`src/rtl/i2c_slave_pkg.sv`:
```
// Shared types and constants for the I2C slave controller.
package i2c_slave_pkg;

    // Transaction sequencer states; RW through TX_ACK mean the slave is addressed.
    typedef enum logic [3:0] {
        IDLE,
        ADDR,
        RW,
        ADDR_ACK,
        RX_BYTE,
        RX_ACK,
        TX_BYTE,
        TX_ACK,
        WAIT_STOP
    } i2c_state_t;

    localparam int ADDR_BITS = 7;
    localparam int BYTE_BITS = 8;
    localparam int BIT_CNT_W = $clog2(BYTE_BITS);

    // Counter value while the last bit of a byte is on the bus.
    localparam logic [BIT_CNT_W-1:0] LAST_BIT = BIT_CNT_W'(BYTE_BITS - 1);

endpackage

```
`src/rtl/i2c_slave_controller_counter.sv`:
```
// Free-running up counter with synchronous clear, used as the bit counter.
module i2c_slave_controller_counter #(
    parameter int WIDTH = 3
) (
    input  logic             clk,
    input  logic             rst,
    input  logic             en,
    output logic [WIDTH-1:0] count
);

    // Synchronous clear wins over counting; the count wraps at 2**WIDTH.
    always_ff @(posedge clk) begin
        if (rst) begin
            count <= '0;
        end else if (en) begin
            count <= count + WIDTH'(1);
        end
    end

endmodule

```
`src/rtl/i2c_slave_controller.sv`:
```
// I2C slave transaction sequencer: pin sync, START/STOP detection, address
// handshake with the external decoder, byte receive/transmit and ACK cycles.
// Owns the open-drain SDA drive (sda_oe=1 pulls the line low).
module i2c_slave_controller
    import i2c_slave_pkg::*;
#(
    parameter int SYNC_STAGES = 2
) (
    input  logic                 FPGA_clk,
    input  logic                 rst,
    input  logic                 SCL,
    input  logic                 SDA,
    output logic                 SCL_sync,
    output logic                 SDA_sync,
    output logic                 SCL_prev,
    output logic                 dec_enable,
    output logic                 dec_rst,
    input  logic                 dec_done,
    input  logic                 dec_selected,
    output logic                 sda_oe,
    output logic                 rw,
    output logic [BYTE_BITS-1:0] rx_data,
    output logic                 rx_valid,
    input  logic [BYTE_BITS-1:0] tx_data,
    output logic                 tx_req,
    output logic                 busy,
    output i2c_state_t           state
);

    logic [SYNC_STAGES-1:0] scl_ff;
    logic [SYNC_STAGES-1:0] sda_ff;
    logic                   sda_prev;
    logic                   scl_rise;
    logic                   scl_fall;
    logic                   start_det;
    logic                   stop_det;
    logic [BIT_CNT_W-1:0]   bit_cnt;
    logic                   bit_cnt_clr;
    logic                   bit_cnt_en;
    logic [BYTE_BITS-1:0]   shift_reg;
    logic                   master_ack;

    // Pin synchronizers plus one-cycle history; all reset to the idle-bus level.
    always_ff @(posedge FPGA_clk or negedge rst) begin
        if (!rst) begin
            scl_ff   <= '1;
            sda_ff   <= '1;
            SCL_prev <= 1'b1;
            sda_prev <= 1'b1;
        end else begin
            scl_ff   <= {scl_ff[SYNC_STAGES-2:0], SCL};
            sda_ff   <= {sda_ff[SYNC_STAGES-2:0], SDA};
            SCL_prev <= scl_ff[SYNC_STAGES-1];
            sda_prev <= sda_ff[SYNC_STAGES-1];
        end
    end

    assign SCL_sync  = scl_ff[SYNC_STAGES-1];
    assign SDA_sync  = sda_ff[SYNC_STAGES-1];
    assign scl_rise  = SCL_sync & ~SCL_prev;
    assign scl_fall  = ~SCL_sync & SCL_prev;
    assign start_det = SCL_sync & sda_prev & ~SDA_sync;
    assign stop_det  = SCL_sync & ~sda_prev & SDA_sync;

    // Held at zero outside the byte states, so it starts from 0 on every entry.
    assign bit_cnt_clr = (state != RX_BYTE) && (state != TX_BYTE);
    // Receive counts rising edges, transmit counts falling edges.
    assign bit_cnt_en  = ((state == RX_BYTE) && scl_rise) ||
                         ((state == TX_BYTE) && scl_fall);

    i2c_slave_controller_counter #(
        .WIDTH (BIT_CNT_W)
    ) u_bit_cnt (
        .clk   (FPGA_clk),
        .rst   (~rst | bit_cnt_clr),
        .en    (bit_cnt_en),
        .count (bit_cnt)
    );

    // Sequencer: state, SDA drive and all handshake strobes are registered here.
    always_ff @(posedge FPGA_clk or negedge rst) begin
        if (!rst) begin
            state      <= IDLE;
            sda_oe     <= 1'b0;
            dec_enable <= 1'b0;
            dec_rst    <= 1'b0;
            rw         <= 1'b0;
            rx_data    <= '0;
            rx_valid   <= 1'b0;
            tx_req     <= 1'b0;
            busy       <= 1'b0;
            shift_reg  <= '0;
            master_ack <= 1'b0;
        end else begin
            dec_rst  <= 1'b0;
            rx_valid <= 1'b0;
            tx_req   <= 1'b0;
            if (start_det) begin
                // START (first or repeated) beats any coincident SCL edge; rw is kept.
                state      <= ADDR;
                dec_rst    <= 1'b1;
                dec_enable <= 1'b1;
                busy       <= 1'b0;
                sda_oe     <= 1'b0;
            end else if (stop_det) begin
                state      <= IDLE;
                dec_enable <= 1'b0;
                busy       <= 1'b0;
                sda_oe     <= 1'b0;
            end else begin
                case (state)
                    IDLE: begin
                        state <= IDLE;
                    end
                    ADDR: begin
                        // dec_done is stale during the dec_rst cycle, so ignore it there.
                        if (dec_done && !dec_rst) begin
                            dec_enable <= 1'b0;
                            if (dec_selected) begin
                                state <= RW;
                                busy  <= 1'b1;
                            end else begin
                                state <= WAIT_STOP;
                            end
                        end
                    end
                    RW: begin
                        if (scl_rise) begin
                            rw    <= SDA_sync;
                            state <= ADDR_ACK;
                        end
                    end
                    ADDR_ACK: begin
                        // sda_oe doubles as the phase flag: first fall drives, second releases.
                        if (scl_fall) begin
                            if (!sda_oe) begin
                                sda_oe <= 1'b1;
                            end else if (!rw) begin
                                sda_oe <= 1'b0;
                                state  <= RX_BYTE;
                            end else begin
                                tx_req    <= 1'b1;
                                shift_reg <= tx_data;
                                sda_oe    <= ~tx_data[BYTE_BITS-1];
                                state     <= TX_BYTE;
                            end
                        end
                    end
                    RX_BYTE: begin
                        if (scl_rise) begin
                            shift_reg <= {shift_reg[BYTE_BITS-2:0], SDA_sync};
                            if (bit_cnt == LAST_BIT) begin
                                rx_data  <= {shift_reg[BYTE_BITS-2:0], SDA_sync};
                                rx_valid <= 1'b1;
                                state    <= RX_ACK;
                            end
                        end
                    end
                    RX_ACK: begin
                        if (scl_fall) begin
                            if (!sda_oe) begin
                                sda_oe <= 1'b1;
                            end else begin
                                sda_oe <= 1'b0;
                                state  <= RX_BYTE;
                            end
                        end
                    end
                    TX_BYTE: begin
                        if (scl_fall) begin
                            if (bit_cnt == LAST_BIT) begin
                                sda_oe     <= 1'b0;
                                master_ack <= 1'b0;
                                state      <= TX_ACK;
                            end else begin
                                // Rotate so the next bit sits in the MSB position.
                                shift_reg <= {shift_reg[BYTE_BITS-2:0], shift_reg[BYTE_BITS-1]};
                                sda_oe    <= ~shift_reg[BYTE_BITS-2];
                            end
                        end
                    end
                    TX_ACK: begin
                        if (scl_rise) begin
                            if (!SDA_sync) begin
                                master_ack <= 1'b1;
                            end else begin
                                state <= WAIT_STOP;
                                busy  <= 1'b0;
                            end
                        end else if (scl_fall && master_ack) begin
                            tx_req    <= 1'b1;
                            shift_reg <= tx_data;
                            sda_oe    <= ~tx_data[BYTE_BITS-1];
                            state     <= TX_BYTE;
                        end
                    end
                    WAIT_STOP: begin
                        sda_oe <= 1'b0;
                    end
                    default: begin
                        state <= IDLE;
                    end
                endcase
            end
        end
    end

endmodule

```
`config.mk`:
```
export PLATFORM = ihp-sg13g2
export DESIGN_NAME = i2c_slave_controller
export DESIGN_NICKNAME = d
export VERILOG_FILES = /design/src/rtl/i2c_slave_pkg.sv /design/src/rtl/i2c_slave_controller_counter.sv /design/src/rtl/i2c_slave_controller.sv
export SDC_FILE = /design/constraint.sdc
export NUM_CORES = 1
export LEC_CHECK = 0
export BUFFER_PORTS_ARGS = -buffer_cell sg13g2_buf_2
export CORE_MARGIN = 25
export CORE_UTILIZATION = 53
export DETAILED_ROUTE_END_ITERATION = 16
export PLACE_DENSITY = 0.77
export REMOVE_ABC_BUFFERS = 1
export SYNTH_ARGS = -nofsm -noshare
export SYNTH_HDL_FRONTEND = slang
export SYNTH_SLANG_ARGS = --single-unit
```
`constraint.sdc`:
```
create_clock -name FPGA_clk -period 2.4 [get_ports FPGA_clk]
set_clock_uncertainty 0.05 [all_clocks]
set_input_delay 0.48 -clock FPGA_clk [delete_from_list [all_inputs] [get_ports FPGA_clk]]
set_output_delay 0.48 -clock FPGA_clk [all_outputs]
set_load 0.01 [all_outputs]
```
`ihp-sg13g2_excerpts/config.mk`:
```
# From ihp-sg13g2/config.mk (excerpt)
# A value set with ?= is a default, which the design's own settings replace.
export DONT_USE_CELLS += \
sg13g2_lgcp_1 \
sg13g2_sighold \
sg13g2_slgcp_1 \
sg13g2_dfrbp_2
export CORE_MARGIN ?= 17.5
export PLACE_DENSITY ?= 0.65
export MIN_ROUTING_LAYER    ?= Metal2
export MAX_ROUTING_LAYER    ?= Metal5
```
`ihp-sg13g2_excerpts/tech.lef`:
```
# From ihp-sg13g2/lef/sg13g2_tech.lef (excerpt)
LAYER Metal1
  TYPE ROUTING ;
  DIRECTION HORIZONTAL ;
  PITCH 0.42 ;
  WIDTH 0.16 ;
END Metal1
LAYER Metal2
  TYPE ROUTING ;
  DIRECTION VERTICAL ;
  PITCH 0.48 ;
  WIDTH 0.20 ;
END Metal2
LAYER Metal3
  TYPE ROUTING ;
  DIRECTION HORIZONTAL ;
  PITCH 0.42 ;
  WIDTH 0.20 ;
END Metal3
LAYER Metal4
  TYPE ROUTING ;
  DIRECTION VERTICAL ;
  PITCH 0.48 ;
  WIDTH 0.20 ;
END Metal4
LAYER Metal5
  TYPE ROUTING ;
  DIRECTION HORIZONTAL ;
  PITCH 0.42 ;
  WIDTH 0.20 ;
END Metal5
# From ihp-sg13g2/lef/sg13g2_stdcell.lef (excerpt)
SITE CoreSite
  CLASS CORE ;
  SIZE 0.48 BY 3.78 ;
END CoreSite
```
`ihp-sg13g2_excerpts/setRC.tcl`:
```
# From ihp-sg13g2/setRC.tcl (excerpt)
# kohm/um and pF/um, for estimates until the routed wires are extracted.
set_layer_rc -layer Metal2 -resistance 2.53519E-03 -capacitance 1.69121E-04
set_layer_rc -layer Metal3 -resistance 1.54329E-03 -capacitance 1.82832E-04
set_layer_rc -layer Metal4 -resistance 6.31424E-04 -capacitance 1.66454E-04
set_layer_rc -layer Metal5 -resistance 6.84051E-04 -capacitance 8.57431E-05
set_wire_rc -signal -resistance 2.07259E-03 -capacitance 1.73072E-04
set_wire_rc -clock -resistance 2.48603E-03 -capacitance 1.44812E-04
```
`ihp-sg13g2_excerpts/cells.lib`:
```
/* Excerpt of the cell library that the flow read, with its values unchanged. Cells: for some kinds
   of gate, the type with the most instances after synthesis of the first run. Some cells of the
   worst setup path after synthesis of the first run are included. Some of that path's arcs have
   their delay table, with only the index points near the path's slews and loads. Of an arc's
   conditions, only those that set its delay on the path are kept. Other cells, attributes and
   tables are omitted. */
/* ihp-sg13g2/lib/sg13g2_stdcell_typ_1p20V_25C.lib */
library (sg13g2_stdcell_typ_1p20V_25C) {
  delay_model : table_lookup;
  capacitive_load_unit (1,pf);
  leakage_power_unit : "1pW";
  time_unit : "1ns";
  voltage_unit : "1V";
  nom_temperature : 25;
  nom_voltage : 1.2;
  operating_conditions (sg13g2_stdcell_typ_1p20V_25C) {
    process : 1;
    temperature : 25;
    voltage : 1.2;
  }
  lu_table_template (TIMING_DELAY_7x7ds1) {
    variable_1 : input_net_transition;
    variable_2 : total_output_net_capacitance;
  }
  cell (sg13g2_a221oi_1) {
    area : 14.5152;
    pin (Y) {
      direction : "output";
      function : "!((A1*A2)+(B1*B2)+C1)";
      timing () {
        related_pin : "A1";
        timing_sense : negative_unate;
        timing_type : combinational;
        when : "(A2 * B1 * !B2 * !C1)";
        cell_rise (TIMING_DELAY_7x7ds1) {
          index_1 ("0.0186, 0.0966");
          index_2 ("0.001, 0.0234");
          values ( \
            "0.10679, 0.30735", \
            "0.135137, 0.3378" \
          );
        }
      }
    }
    pin (A1) {
      direction : "input";
      capacitance : 0.00296655;
      rise_capacitance : 0.00294125;
      fall_capacitance : 0.00299185;
    }
    pin (A2) {
      direction : "input";
      capacitance : 0.00300247;
      rise_capacitance : 0.00305076;
      fall_capacitance : 0.00295419;
    }
    pin (B1) {
      direction : "input";
      capacitance : 0.00292453;
      rise_capacitance : 0.00291621;
      fall_capacitance : 0.00293285;
    }
    pin (B2) {
      direction : "input";
      capacitance : 0.00302059;
      rise_capacitance : 0.00308525;
      fall_capacitance : 0.00295594;
    }
    pin (C1) {
      direction : "input";
      capacitance : 0.0028559;
      rise_capacitance : 0.00293337;
      fall_capacitance : 0.00277843;
    }
  }
  cell (sg13g2_dfrbpq_1) {
    area : 48.9888;
    cell_leakage_power : 510.516;
    pin (Q) {
      direction : "output";
      function : "IQ";
    }
    pin (CLK) {
      direction : "input";
      capacitance : 0.00276968;
      rise_capacitance : 0.00296935;
      fall_capacitance : 0.00253673;
    }
    pin (D) {
      direction : "input";
      capacitance : 0.00141962;
      rise_capacitance : 0.00140953;
      fall_capacitance : 0.00142972;
    }
    pin (RESET_B) {
      direction : "input";
      capacitance : 0.00508666;
      rise_capacitance : 0.00509659;
      fall_capacitance : 0.00507838;
    }
    ff (IQ,IQN) {
      clear : "RESET_B'";
      clocked_on : "CLK";
      next_state : "D";
    }
  }
  cell (sg13g2_mux2_1) {
    area : 18.144;
    cell_leakage_power : 246.339;
    pin (X) {
      direction : "output";
      function : "(!S*A0)+(S*A1)";
    }
    pin (A0) {
      direction : "input";
      capacitance : 0.00278055;
      rise_capacitance : 0.00282301;
      fall_capacitance : 0.00273808;
    }
    pin (A1) {
      direction : "input";
      capacitance : 0.00288461;
      rise_capacitance : 0.0029269;
      fall_capacitance : 0.00284232;
    }
    pin (S) {
      direction : "input";
      capacitance : 0.00505031;
      rise_capacitance : 0.00509659;
      fall_capacitance : 0.00500403;
    }
  }
  cell (sg13g2_nand2b_1) {
    area : 9.072;
    pin (Y) {
      direction : "output";
      function : "!(!A_N*B)";
      timing () {
        related_pin : "B";
        timing_sense : negative_unate;
        timing_type : combinational;
        cell_fall (TIMING_DELAY_7x7ds1) {
          index_1 ("0.0186, 0.0966, 0.174");
          index_2 ("0.001, 0.0234");
          values ( \
            "0.0378554, 0.132506", \
            "0.0611691, 0.167966", \
            "0.0754259, 0.198831" \
          );
        }
      }
    }
    pin (A_N) {
      direction : "input";
      capacitance : 0.00224218;
      rise_capacitance : 0.0022721;
      fall_capacitance : 0.00221226;
    }
    pin (B) {
      direction : "input";
      capacitance : 0.00302537;
      rise_capacitance : 0.00314371;
      fall_capacitance : 0.00290704;
    }
  }
  cell (sg13g2_nor2_1) {
    area : 7.2576;
    cell_leakage_power : 82.9235;
    pin (Y) {
      direction : "output";
      function : "!(A+B)";
    }
    pin (A) {
      direction : "input";
      capacitance : 0.00304068;
      rise_capacitance : 0.00301218;
      fall_capacitance : 0.00306918;
    }
    pin (B) {
      direction : "input";
      capacitance : 0.00291906;
      rise_capacitance : 0.00299277;
      fall_capacitance : 0.00284534;
    }
  }
  cell (sg13g2_nor3_1) {
    area : 9.072;
    pin (Y) {
      direction : "output";
      function : "!(A+B+C)";
      timing () {
        related_pin : "C";
        timing_sense : negative_unate;
        timing_type : combinational;
        cell_fall (TIMING_DELAY_7x7ds1) {
          index_1 ("0.0186, 0.0966");
          index_2 ("0.001, 0.0234");
          values ( \
            "0.0238641, 0.073307", \
            "0.0474234, 0.119443" \
          );
        }
      }
    }
    pin (A) {
      direction : "input";
      capacitance : 0.00301098;
      rise_capacitance : 0.00297013;
      fall_capacitance : 0.00305182;
    }
    pin (B) {
      direction : "input";
      capacitance : 0.00302226;
      rise_capacitance : 0.00301265;
      fall_capacitance : 0.00303188;
    }
    pin (C) {
      direction : "input";
      capacitance : 0.00289876;
      rise_capacitance : 0.00297618;
      fall_capacitance : 0.00282134;
    }
  }
  cell (sg13g2_o21ai_1) {
    area : 9.072;
    pin (Y) {
      direction : "output";
      function : "!((A1+A2)*B1)";
      timing () {
        related_pin : "A2";
        timing_sense : negative_unate;
        timing_type : combinational;
        cell_rise (TIMING_DELAY_7x7ds1) {
          index_1 ("0.0186, 0.0966, 0.174");
          index_2 ("0.001, 0.0234");
          values ( \
            "0.0584838, 0.216364", \
            "0.0878974, 0.251992", \
            "0.108542, 0.286795" \
          );
        }
      }
    }
    pin (A1) {
      direction : "input";
      capacitance : 0.00337155;
      rise_capacitance : 0.00346418;
      fall_capacitance : 0.00327892;
    }
    pin (A2) {
      direction : "input";
      capacitance : 0.0033406;
      rise_capacitance : 0.00352754;
      fall_capacitance : 0.00315366;
    }
    pin (B1) {
      direction : "input";
      capacitance : 0.00320963;
      rise_capacitance : 0.00329962;
      fall_capacitance : 0.00311964;
    }
  }
  cell (sg13g2_or4_1) {
    area : 14.5152;
    pin (X) {
      direction : "output";
      function : "(A+B+C+D)";
      timing () {
        related_pin : "B";
        timing_sense : positive_unate;
        timing_type : combinational;
        cell_fall (TIMING_DELAY_7x7ds1) {
          index_1 ("0.0186, 0.0966, 0.174");
          index_2 ("0.001, 0.0234");
          values ( \
            "0.181325, 0.268258", \
            "0.207851, 0.294941", \
            "0.227657, 0.315357" \
          );
        }
      }
    }
    pin (A) {
      direction : "input";
      capacitance : 0.00258785;
      rise_capacitance : 0.00260102;
      fall_capacitance : 0.00257468;
    }
    pin (B) {
      direction : "input";
      capacitance : 0.00249715;
      rise_capacitance : 0.00253225;
      fall_capacitance : 0.00246206;
    }
    pin (C) {
      direction : "input";
      capacitance : 0.00246439;
      rise_capacitance : 0.00251537;
      fall_capacitance : 0.00241342;
    }
    pin (D) {
      direction : "input";
      capacitance : 0.00238229;
      rise_capacitance : 0.00248657;
      fall_capacitance : 0.00227801;
    }
  }
}
```
## Word-level counts from Yosys, hierarchy flattened

Cells that the tools add are included.

| word-level totals | value |
|---|---|
| logic and storage cells | 163 |
| latch bits | 0 |
| bits in read-only memories | 0 |
| flip-flop bits (word level) | 37 |
| memory bits (writable) | 0 |
| output and inout bits | 22 |
| memories kept | 0 |

| operators by class | value |
|---|---|
| muxes and demuxes | 69 |
| multipliers | 0 |
| $add $sub $neg | 1 |
| shifts and indexed selects | 0 |
| reduce and logical (&&, ||, !) cells | 21 |
| eq/ne operators | 40 |
| order comparisons | 0 |
| divide/modulo/power cells | 0 |
| bitwise logic cells | 16 |

Operator list:

| operator | number |
|---|---|
| 2-to-1 mux 4 bit | 16 |
| 2-to-1 mux 8 bit | 8 |
| != test 4 bit (second input constant) | 13 |
| 2-to-1 mux 1 bit | 38 |
| one-hot mux 4 bit (8 select lines) | 1 |
| one-hot mux 8 bit (4 select lines) | 1 |
| != test 2 bit (second input constant) | 10 |
| == test 4 x 3 -> 1 bit (second input constant) | 4 |
| != test 4 x 3 -> 1 bit (second input constant) | 4 |
| AND reduction 13 bit | 1 |
| AND reduction 11 bit | 1 |
| != test 5 bit (second input constant) | 2 |
| AND reduction 5 bit | 2 |
| inverter 1 bit | 9 |
| == test 4 x 2 -> 1 bit (second input constant) | 2 |
| nonzero test 4 bit | 2 |
| AND reduction 7 bit | 1 |
| nonzero test 7 bit | 1 |
| bitwise AND 1 bit | 6 |
| one-hot mux 1 bit (2 select lines) | 3 |
| AND reduction 6 bit | 1 |
| nonzero test 3 bit | 2 |
| logical AND 1 bit | 5 |
| one-hot mux 1 bit (5 select lines) | 1 |
| 13 further kinds | 13 |

## Longest topological paths before layout

Gate-level depths: netlist of the first run.

| logic depth | value |
|---|---|
| depth in word-level cells | 8 |
| depth in mapped cells | 8 |
| gate-level depth less buffers | 5 |

## Cells and area by module

A second synthesis of the first run with hierarchy kept.

| unflattened totals | value |
|---|---|
| cells, all modules | 194 |
| area total of the unflattened synthesis | 3563.4 um^2 |

By module, submodules not included:

| module | sequential area each (um^2) | cells an instance | instances | area each (um^2) |
|---|---|---|---|---|
| i2c_slave_controller | 1665.6 | 182 | 1 | 3327.5 |
| i2c_slave_controller_counter | 147.0 | 12 | 1 | 235.9 |

## Worst setup path after synthesis of the first run

No wires, ideal clock.

| path | value |
|---|---|
| path type | in2reg |
| start | input dec_done |
| end | register state[0] |
| path buffers | 0 |
| stages | 5 |
| data arrival time | 1.053 ns |
| setup slack | 1.159 ns |
| path through | nand2b_1 -> o21ai_1 -> nor3_1 -> or4_1 -> a221oi_1 |

| between the ends | value |
|---|---|
| word-level cells in the longest chain between the ends | 3 |

Ends and longest elaborated chain:

| item | line | RTL |
|---|---|---|
| from (decl) | i2c_slave_controller.sv:18 | `input logic dec_done,` |
| logical AND 1 bit | i2c_slave_controller.sv:117 | `if (dec_done && !dec_rst) begin` |
| != test 4 bit (no line) | -- |  |
| AND reduction 13 bit (no line) | -- |  |
| to (signal assigned) | i2c_slave_controller.sv:113 | `state <= IDLE;` |
| to (signal assigned) | i2c_slave_controller.sv:120 | `state <= RW;` |
| to (signal assigned) | i2c_slave_controller.sv:123 | `state <= WAIT_STOP;` |
| to (decl) | i2c_slave_controller.sv:27 | `output i2c_state_t state` |

No other way between the ends.
A chain may end at the register's enable or synchronous reset.

## Worst setup path after layout of the first run

| path | value |
|---|---|
| start | register state[1] |
| end | register shift_reg[3] |

| between the ends | value |
|---|---|
| word-level cells in the longest chain between the ends | 3 |
| elaborated cells between the ends (all ways) | 15 |

Ends and longest elaborated chain:

| item | line | RTL |
|---|---|---|
| from (signal assigned) | i2c_slave_controller.sv:83 | `state <= IDLE;` |
| from (signal assigned) | i2c_slave_controller.sv:100 | `state <= ADDR;` |
| from (signal assigned) | i2c_slave_controller.sv:106 | `state <= IDLE;` |
| == test 4 x 3 -> 1 bit / == test 4 x 2 -> 1 bit (equally long branches) | i2c_slave_controller.sv:111 | `case (state)` |
| != test 2 bit (no line) / nonzero test 4 bit (equally long branches) | -- |  |
| AND reduction 11 bit (no line) | -- |  |
| to (signal assigned) | i2c_slave_controller.sv:143 | `shift_reg <= tx_data;` |
| to (signal assigned) | i2c_slave_controller.sv:151 | `shift_reg <= {shift_reg[BYTE_BITS-2:0], SDA_sync};` |
| to (signal assigned) | i2c_slave_controller.sv:177 | `shift_reg <= {shift_reg[BYTE_BITS-2:0], shift_reg[BYTE_BITS-1]};` |
| to (decl) | i2c_slave_controller.sv:40 | `logic [BYTE_BITS-1:0] shift_reg;` |

Parallel ways exist; a longest one is shown, timed or not.

## Use of the excerpt's cells after synthesis of the first run

Cells by type:

| library cell | number | area of all instances (um^2) |
|---|---|---|
| dfrbpq_1 | 37 | 1812.6 |
| mux2_1 | 27 | 489.9 |
| nor2_1 | 16 | 116.1 |
| o21ai_1 | 11 | 99.8 |
| nor3_1 | 10 | 90.7 |
| nand2b_1 | 7 | 63.5 |
| a221oi_1 | 4 | 58.1 |
| or4_1 | 1 | 14.5 |
| types not in the excerpt (23) | 97 | 974.2 |
| all cells | 210 | 3719.4 |

## Worst setup path after synthesis of the first run, arc by arc

No wires, ideal clock.

| launch | value |
|---|---|
| path type | in2reg |
| input arrival | 0.4800 ns |

Arcs:

| library cell | timing arc | edge in and out | slew at the input (ns) | load capacitance (pF) | arc delay (ns) |
|---|---|---|---|---|---|
| nand2b_1 | B->Y | rise->fall | 0.0000 | 0.0059 | 0.0523 |
| o21ai_1 | A2->Y | fall->rise | 0.0496 | 0.0030 | 0.0843 |
| nor3_1 | C->Y | rise->fall | 0.0706 | 0.0055 | 0.0526 |
| or4_1 | B->X | fall->fall | 0.0428 | 0.0163 | 0.2489 |
| a221oi_1 | A1->Y | fall->rise | 0.0844 | 0.0014 | 0.1344 |

| end of the path | value |
|---|---|
| data arrival time | 1.0526 ns |
| data required time | 2.2119 ns |
| setup slack | 1.1593 ns |

==> results of run 1 <==
report_power, final:
part	internal (mW)	switching, mW
sequential	1.00	0.0717
combinational	0.280	0.316
clock	0.141	0.134
cells in the mapped netlist:
cell type / instances / area (um^2)
nor2_2: 1 / 10.89
nand3_1: 11 / 99.79
or4_1: 1 / 14.52
buf_8: 3 / 70.76
dfrbpq_1: 37 / 1813
nor2_1: 16 / 116.1
mux2_1: 27 / 489.9
nand2_1: 12 / 87.09
buf_1: 1 / 7.258
xor2_1: 4 / 58.06
or2_1: 2 / 18.14
nor2b_2: 3 / 38.10
nand3b_1: 4 / 50.80
buf_4: 4 / 58.06
a22oi_1: 4 / 43.39
xnor2_1: 1 / 14.52
nand2b_1: 7 / 63.50
buf_2: 2 / 18.14
inv_1: 13 / 70.76
a21oi_1: 11 / 99.79
a21o_1: 2 / 25.40
nand4_1: 3 / 32.66
or3_1: 2 / 25.40
and2_1: 3 / 27.22
nor4_2: 1 / 21.77
nor3_1: 10 / 90.72
a221oi_1: 4 / 58.06
nor2b_1: 5 / 45.36
tiehi: 1 / 7.258
nor4_1: 4 / 43.55
o21ai_1: 11 / 99.79
per-stage QoR:
stage               power (mW)  instance area, um^2
floorplan                1.483                 3580
global placement         1.664                 4021
detailed placement       1.671                 4021
CTS                      1.946                 4168
global route             2.050                 4168
finish                   1.943                 4168
cell type report:
| cell class | instances | share of cell area (%) |
|---|---|---|
| clock buffers | 9 | 3.135 |
| flip-flops and latches | 37 | 43.49 |
| tie cells | 3 | 0.5224 |
| repair buffers | 52 | 10.58 |
| clock inverters | 3 | 0.3918 |
| multi-input cells | 149 | 40.18 |
| inverters | 13 | 1.698 |
logic make-up (layout without fill, tap and decap cells):
logic type	after synthesis	in the layout	share of synthesized area, %
AND/OR/NAND/NOR	85	85	21.12
flip-flops	37	37	48.73
AO/OA/AOI/OAI	32	32	8.777
multiplexers	27	27	13.17
buffers and inverters	23	77	6.049
XOR/XNOR	5	5	1.951
other	1	3	0.1951
layer usage:
metal	vias to the layer above	track usage (%)	wire, um
Metal5	-	0	80
Metal1	879	-	-
Metal3	55	8.870	3098
Metal4	11	0.05176	240
Metal2	760	13.69	3548
how the worst max path moves through the flow:
| stage | cells after the start | end | slack, ns | start |
|---|---|---|---|---|
| floorplan | 5 | shift_reg[0] | 1.00 | sda_ff[1] |
| global placement | 5 | rx_data[3] | 0.75 | state[2] |
| detailed placement | 5 | shift_reg[3] | 0.72 | state[1] |
| CTS | 5 | shift_reg[3] | 0.71 | state[1] |
| global route | 6 | rx_data[2] | 0.57 | state[1] |
| finish | 5 | shift_reg[3] | 0.70 | state[1] |
==> flow_metrics.env, run 1 <==
export IMPL_outcome="finished, final reports clean"
export IMPL_slew_headroom_pct=75.83
export IMPL_min_to="scl_ff[1]"
export IMPL_r2r_cells=5
export IMPL_crit_path_top_delay_cell="nand4_1"
export IMPL_firstDrtPassIters=4
export IMPL_layout_common_cells="37 x dfrbpq_1, 35 x buf_2, 27 x mux2_1"
export IMPL_hold_buffers=0
export IMPL_cts_resized=0
export IMPL_cp_end_kind="flop"
export IMPL_fin_hold_ws_ns=0.1468
export IMPL_rr_endpoint="shift_reg[3]"
export IMPL_tritoncts="built"
export IMPL_startpoint_type="flop"
export IMPL_worstPathMaxFanout=8
export IMPL_maxCapViolCount=0
export IMPL_rsz0062_at_grt="false"
export IMPL_cp_data_arrival_time_ns=1.76
export IMPL_hold_path_class="flop to flop"
export IMPL_max_freq_mhz=587.9
export IMPL_worst_path_most_repeated_cell="buf_1"
export IMPL_path_buf_inv=2
export IMPL_clkLatencyLatePin_ns=0.23
export IMPL_hold_violations=0
export IMPL_multi_input_area_um2=1675
export IMPL_yosysUniqueCellTypes=31
export IMPL_required_ns=2.45
export IMPL_antenna_cells=0
export IMPL_initialDrtViolationCount=118
export IMPL_rows=21
export IMPL_synthCells=210
export IMPL_ys_warn_count=1
export IMPL_ff2ff_setup_slack_ns=0.70
export IMPL_cp_slowest_stage_delay_ns=0.52
export IMPL_fin_util_pct=63.23
export IMPL_drv_fanout=0
export IMPL_cts_buffer_depth=2
export IMPL_crit_chain="buf_1 > buf_1 > nand2b_1 > nand4_1 > mux2_1"
export IMPL_ys_seq_elements=37
export IMPL_placedCellCount=254
export IMPL_worstHoldStart="scl_ff[0]"
export IMPL_cellLeakagePower_nw=170.1
export IMPL_finalWirelength_mm=6.968
export IMPL_period_needed_ns=1.701
export IMPL_drc=0
export IMPL_cts_buffers=9
export IMPL_die_w_um=133.8
export IMPL_dp_hpwl_mm=5.349
export IMPL_grt_pass1_wl_mm=10.92
export IMPL_syn_area_um2=3720
export IMPL_io_pins=36
export IMPL_die_area_um2=17900
export IMPL_synth_avg_cell_area_um2=17.71
export IMPL_pre_cts_ws_ns=0.7246
export IMPL_postCtsSetupRepairBufs=0
export IMPL_worst_pin_slew_ns=0.6060
export IMPL_drive_gt1_share_pct=18.42
export IMPL_critPathKind="flop to flop"
export IMPL_setup_violations_final=0
export IMPL_area_growth_pct=12.05
export IMPL_gp_congestion=0.5174
export IMPL_final_common_cell="dfrbpq_1"
export IMPL_path_delay_family="simple AND/OR/NAND/NOR gates"
export IMPL_coreArea_um2=6592
export IMPL_num_vias=1705
export IMPL_grt_pass1_vias=1731
export IMPL_clkSinkCount=37
export IMPL_ir_drop_mv=3.619
export IMPL_whs_path_depth=0
export IMPL_tapCellCount=0
export IMPL_setup_ws_ns=0.6990
export IMPL_worstReg2RegStart="state[1]"
export IMPL_start_util_pct=56.43
export IMPL_grt_overflow=0
export IMPL_period_share_pct=70.88
export IMPL_cts_max_level=3
export IMPL_avgViaCountPerCell=6.410
export IMPL_fin_setup_tns_ns=0
export IMPL_drt_wirelength_per_cell_um=26.20
export IMPL_clk_pin_slew_ns=0.04
export IMPL_drtAntennaViolNets=0
export IMPL_grt_use_total_pct=5.516
export IMPL_maxSlewViolCount=0
export IMPL_num_fill_cells=342
export IMPL_nNetsFinal=279
export IMPL_ctsRootBufferMaster="buf_4"
export IMPL_grt_max_degree=9
export IMPL_seqCellArea_um2=1813
export IMPL_seq_area_frac_synth_pct=48.73
export IMPL_stdcell_count=266
export IMPL_port_buffers=35
export IMPL_antenna_found_initial=0
export IMPL_cellPowerDensity_nw_per_um2=466.2
export IMPL_die_h_um=133.8
Power figures use the tool's default switching activity.
==> run 2, diff against run 1 <==
Settings changed: CORE_UTILIZATION 53 to 51.
Clock period 2.4 ns to 1.4 ns, I/O delays scaled along.
==> run 2 against run 1 <==
  * Worst hold slack got worse by 0.037 ns
  * Count of clock-buffer cells in the layout stayed put
  * Non-clock buffer count grew 6
  * Power is 75% higher
  * Clock power up 77%
  * Die area grew 2.4%
  * Via count is 1.3% higher
  * Combinational power increased by 78%
  * Register-to-register slack got worse by 0.61 ns
==> flow_metrics.env, run 2 (synthesized netlist as in run 1, its figures left out) <==
export IMPL_tritoncts="built"
export IMPL_startpoint_type="flop"
export IMPL_drtAntennaViolNets=0
export IMPL_port_buffers=35
export IMPL_cellLeakagePower_nw=202.4
export IMPL_period_needed_ns=1.313
export IMPL_die_area_um2=18330
export IMPL_critPathKind="flop to flop"
export IMPL_clkLatencyLatePin_ns=0.23
export IMPL_avgViaCountPerCell=6.349
export IMPL_ctsRootBufferMaster="buf_4"
export IMPL_dp_hpwl_mm=5.551
export IMPL_seqCellArea_um2=1813
export IMPL_ff2ff_setup_slack_ns=0.09
export IMPL_layout_common_cells="40 x buf_2, 37 x dfrbpq_1, 27 x mux2_1"
export IMPL_maxSlewViolCount=0
export IMPL_worst_pin_slew_ns=0.2828
export IMPL_slew_headroom_pct=88.72
export IMPL_hold_violations=0
export IMPL_maxCapViolCount=0
export IMPL_drc=0
export IMPL_ir_drop_mv=5.185
export IMPL_grt_use_total_pct=5.494
export IMPL_rows=22
export IMPL_cts_max_level=3
export IMPL_num_vias=1727
export IMPL_initialDrtViolationCount=196
export IMPL_crit_path_top_delay_cell="dfrbpq_1"
export IMPL_final_common_cell="buf_2"
export IMPL_rsz0062_at_grt="false"
export IMPL_die_h_um=135.4
export IMPL_grt_pass1_wl_mm=11.13
export IMPL_setup_violations_final=0
export IMPL_fin_setup_tns_ns=0
export IMPL_drv_fanout=0
export IMPL_antenna_found_initial=0
export IMPL_multi_input_area_um2=1678
export IMPL_num_fill_cells=354
export IMPL_cts_buffer_depth=2
export IMPL_cts_buffers=9
export IMPL_die_w_um=135.4
export IMPL_cp_data_arrival_time_ns=1.36
export IMPL_max_freq_mhz=761.7
export IMPL_io_pins=36
export IMPL_drt_wirelength_per_cell_um=25.90
export IMPL_worstPathMaxFanout=8
export IMPL_finalWirelength_mm=7.044
export IMPL_tapCellCount=0
export IMPL_cp_end_kind="flop"
export IMPL_grt_overflow=0
export IMPL_area_growth_pct=14.00
export IMPL_path_buf_inv=2
export IMPL_fin_hold_ws_ns=0.1097
export IMPL_drive_gt1_share_pct=20.59
export IMPL_outcome="finished, final reports clean"
export IMPL_postCtsSetupRepairBufs=0
export IMPL_firstDrtPassIters=4
export IMPL_grt_pass1_vias=1759
export IMPL_fin_area_um2=4240
export IMPL_hold_path_class="input port to flop"
export IMPL_path_delay_family="simple AND/OR/NAND/NOR gates"
export IMPL_cellPowerDensity_nw_per_um2=801.6
export IMPL_nNetsFinal=285
export IMPL_period_share_pct=93.77
export IMPL_antenna_cells=0
export IMPL_start_util_pct=52.65
export IMPL_clk_pin_slew_ns=0.05
export IMPL_grt_max_degree=9
export IMPL_clkSinkCount=37
export IMPL_total_power_mw=3.399
export IMPL_required_ns=1.44
export IMPL_coreArea_um2=7065
export IMPL_cp_slowest_stage_delay_ns=0.27
export IMPL_crit_chain="buf_2 > inv_1 > nand3b_1 > a22oi_1 > or4_1 > a221oi_1"
export IMPL_place_area_um2=4086
export IMPL_gp_congestion=0.4999
-- run 2: cell types whose count changed in the layout (fill, tap and decap cells not counted) --
cell / delta
buf_2: +5
buf_8: +1
nor2b_1: -1
nor2b_2: +1
-- run 2: path summary, 6_finish.rpt --
check / endpoint / cells after the start / startpoint
max in group asynchronous: rx_data[2] / 2 / rst
max reg2reg: state[0] / 6 / state[0]
max: state[0] / 6 / state[0]
min in group asynchronous: sda_prev / 1 / rst
min reg2reg: sda_ff[1] / 0 / sda_ff[0]
min: scl_ff[0] / 2 / SCL
-- run 2: metrics by stage --
| step | worst slack [ns] | cells | utilization [%] |
|---|---|---|---|
| 2_1_floorplan | 0.001933 | 202 | - |
| 3_3_place_gp | 0.07762 | 260 | 57.83 |
| 3_5_place_dp | 0.07684 | 260 | 57.83 |
| 4_1_cts | 0.05198 | 272 | 59.91 |
| 5_1_grt | 0.005639 | 272 | 60.02 |
| 6_report | 0.08717 | 272 | 60.02 |
-- run 2: cell type report --
class / instances / area share (%)
clock buffer: 9 / 3.081
tie: 3 / 0.5135
clock inverter: 3 / 0.3851
inverter: 13 / 1.669
multi-input combinational: 149 / 39.58
sequential: 37 / 42.75
timing repair buffer: 58 / 12.02
-- run 2: timing repair --
item	in CTS	in global routing
hold buffers	0	0
setup endpoints to repair	0	13
gates resized for setup	0	3
-- run 2: power by group --
part	internal (mW)	switching [mW]
clock	0.242	0.246
combinational	0.516	0.542
sequential	1.71	0.139
total	2.47	0.927
-- run 2: layer usage --
layer | GRT usage, % | vias up | routed length (um)
Metal1 | - | 889 | -
Metal2 | 14.91 | 755 | 3910
Metal5 | 0 | - | 0
Metal4 | 0.02571 | 0 | 305
Metal3 | 7.871 | 83 | 2829
==> run 3, diff against run 2 <==
Settings changed: CORE_ASPECT_RATIO set to 0.6.
==> run 3 against run 2 <==
  * Via count grew 3.5%
  * Cell count grew 5.5%
  * Setup slack lost 0.056 ns
  * Core utilization grew 2.2 points
  * Sequential power is essentially flat
  * Largest cell class unchanged
==> flow_metrics.env, run 3 (synthesized netlist as in run 1, its figures left out) <==
export IMPL_die_h_um=116.2
export IMPL_die_w_um=160.3
export IMPL_crit_chain="buf_4 > and2_1 > o21ai_1 > a21o_1 > or4_1 > mux2_1"
export IMPL_fin_setup_tns_ns=0
export IMPL_die_area_um2=18610
export IMPL_cts_buffers=9
export IMPL_rows=17
export IMPL_total_power_mw=3.502
export IMPL_max_freq_mhz=730.5
export IMPL_ir_drop_mv=7.560
export IMPL_coreArea_um2=7033
export IMPL_final_common_cell="buf_2"
export IMPL_antenna_cells=0
export IMPL_grt_pass1_wl_mm=12.18
export IMPL_sw_frac_of_total_pct=27.81
export IMPL_rsz0062_at_grt="false"
export IMPL_combPwrFrac_pct=33.6
export IMPL_hold_path_class="input port to flop"
export IMPL_path_buf_inv=1
export IMPL_area_growth_pct=17.71
export IMPL_ctsRootBufferMaster="buf_4"
export IMPL_avgViaCountPerCell=6.230
export IMPL_grt_pass1_vias=1847
export IMPL_drc=0
export IMPL_nNetsFinal=300
export IMPL_maxSlewViolCount=0
export IMPL_slew_headroom_pct=89.12
export IMPL_grt_max_degree=9
export IMPL_startpoint_type="flop"
export IMPL_p_int_mw=2.528
export IMPL_period_share_pct=97.78
export IMPL_layout_common_cells="39 x buf_2, 34 x dfrbpq_1, 29 x buf_1"
export IMPL_antenna_found_initial=0
export IMPL_cp_end_kind="flop"
export IMPL_finalWirelength_mm=7.742
export IMPL_gp_congestion=0.5290
export IMPL_clkPwrFrac_pct=13.9
export IMPL_worstPathMaxFanout=8
export IMPL_power_switching_uw=973.8
export IMPL_clkLatencyLatePin_ns=0.23
export IMPL_cts_buffer_depth=2
export IMPL_cp_data_arrival_time_ns=1.42
export IMPL_grt_use_total_pct=5.785
export IMPL_worst_pin_slew_ns=0.2728
export IMPL_fin_hold_ws_ns=0.1105
export IMPL_io_pins=36
export IMPL_port_buffers=35
export IMPL_setup_violations_final=0
export IMPL_tapCellCount=0
export IMPL_drive_gt1_share_pct=21.25
export IMPL_seqPwrFrac_pct=52.5
export IMPL_drt_wirelength_per_cell_um=26.98
export IMPL_hold_buffers=0
export IMPL_num_vias=1788
export IMPL_placedCellCount=274
export IMPL_drtAntennaViolNets=0
export IMPL_grt_overflow=0
export IMPL_crit_path_top_delay_cell="or4_1"
export IMPL_maxCapViolCount=0
export IMPL_hold_violations=0
export IMPL_outcome="finished, final reports clean"
export IMPL_path_delay_family="simple AND/OR/NAND/NOR gates"
export IMPL_critPathKind="flop to flop"
export IMPL_start_util_pct=52.89
export IMPL_initialDrtViolationCount=194
export IMPL_cp_slowest_stage_delay_ns=0.31
export IMPL_num_fill_cells=369
export IMPL_cts_max_level=3
export IMPL_stdcell_count=287
export IMPL_fin_util_pct=62.25
export IMPL_multi_input_area_um2=1675
export IMPL_clkSinkCount=37
export IMPL_clk_pin_slew_ns=0.04
export IMPL_required_ns=1.46
export IMPL_drv_fanout=0
export IMPL_seqCellArea_um2=1818
export IMPL_firstDrtPassIters=4
export IMPL_dp_hpwl_mm=6.171
export IMPL_period_needed_ns=1.369
export IMPL_cellPowerDensity_nw_per_um2=799.9
export IMPL_tritoncts="built"
export IMPL_cellLeakagePower_nw=188.8
## run 3: cell types whose count changed in the layout (fill, tap and decap cells not counted), sizes merged
cell | before | now
buf | 67 | 82
## run 3: area by class of cell
cell class              count  area share (%)
clock inverters             3          0.3730
tie cells                   3          0.4973
inverters                  13           1.616
clock buffers               9           2.984
multi-input cells         149           38.25
repair buffers             73           14.75
flip-flops and latches     37           41.53
## run 3: worst paths after layout
kind,startpoint,endpoint,slack (ns),cells past startpoint
max,state[0],state[1],0.03,6
min,SDA,sda_ff[0],0.11,2
max reg2reg,state[0],state[1],0.03,6
min reg2reg,scl_ff[0],scl_ff[1],0.15,0
max in group asynchronous,rst,sda_ff[0],0.80,2
min in group asynchronous,rst,shift_reg[0],0.22,1
## run 3: timing repair
| item | in CTS | in global routing |
|---|---|---|
| resized for setup | 0 | 4 |
| pin swaps | 1 | 1 |
| setup buffers | 1 | 0 |
| endpoints found under the setup margin | 8 | 4 |
## run 3: per-layer routing
layer | GRT usage [%] | wire length (um)
Metal2 | 12.95 | 3653
Metal3 | 10.26 | 3840
Metal4 | 0.02398 | 185
Metal5 | 0.1501 | 63
## run 3: power by group through the flow
stage          Clock (mW)  Sequential (mW)  Combinational [mW]
2_1_floorplan           0             1.91               0.634
3_3_place_gp            0             1.84                1.12
3_5_place_dp            0             1.85                1.13
4_1_cts             0.498             1.83                1.14
5_1_grt             0.537             1.86                1.28
6_report            0.487             1.84                1.18
## run 3: through the flow
stage                     setup slack (ns)  area [um^2]
after CTS                          0.02030         4367
after floorplan                   0.001933         3580
after detailed placement          -0.04942         4206
after global routing               0.01012         4378
after global placement            0.003100         4206
final                              0.03106         4378
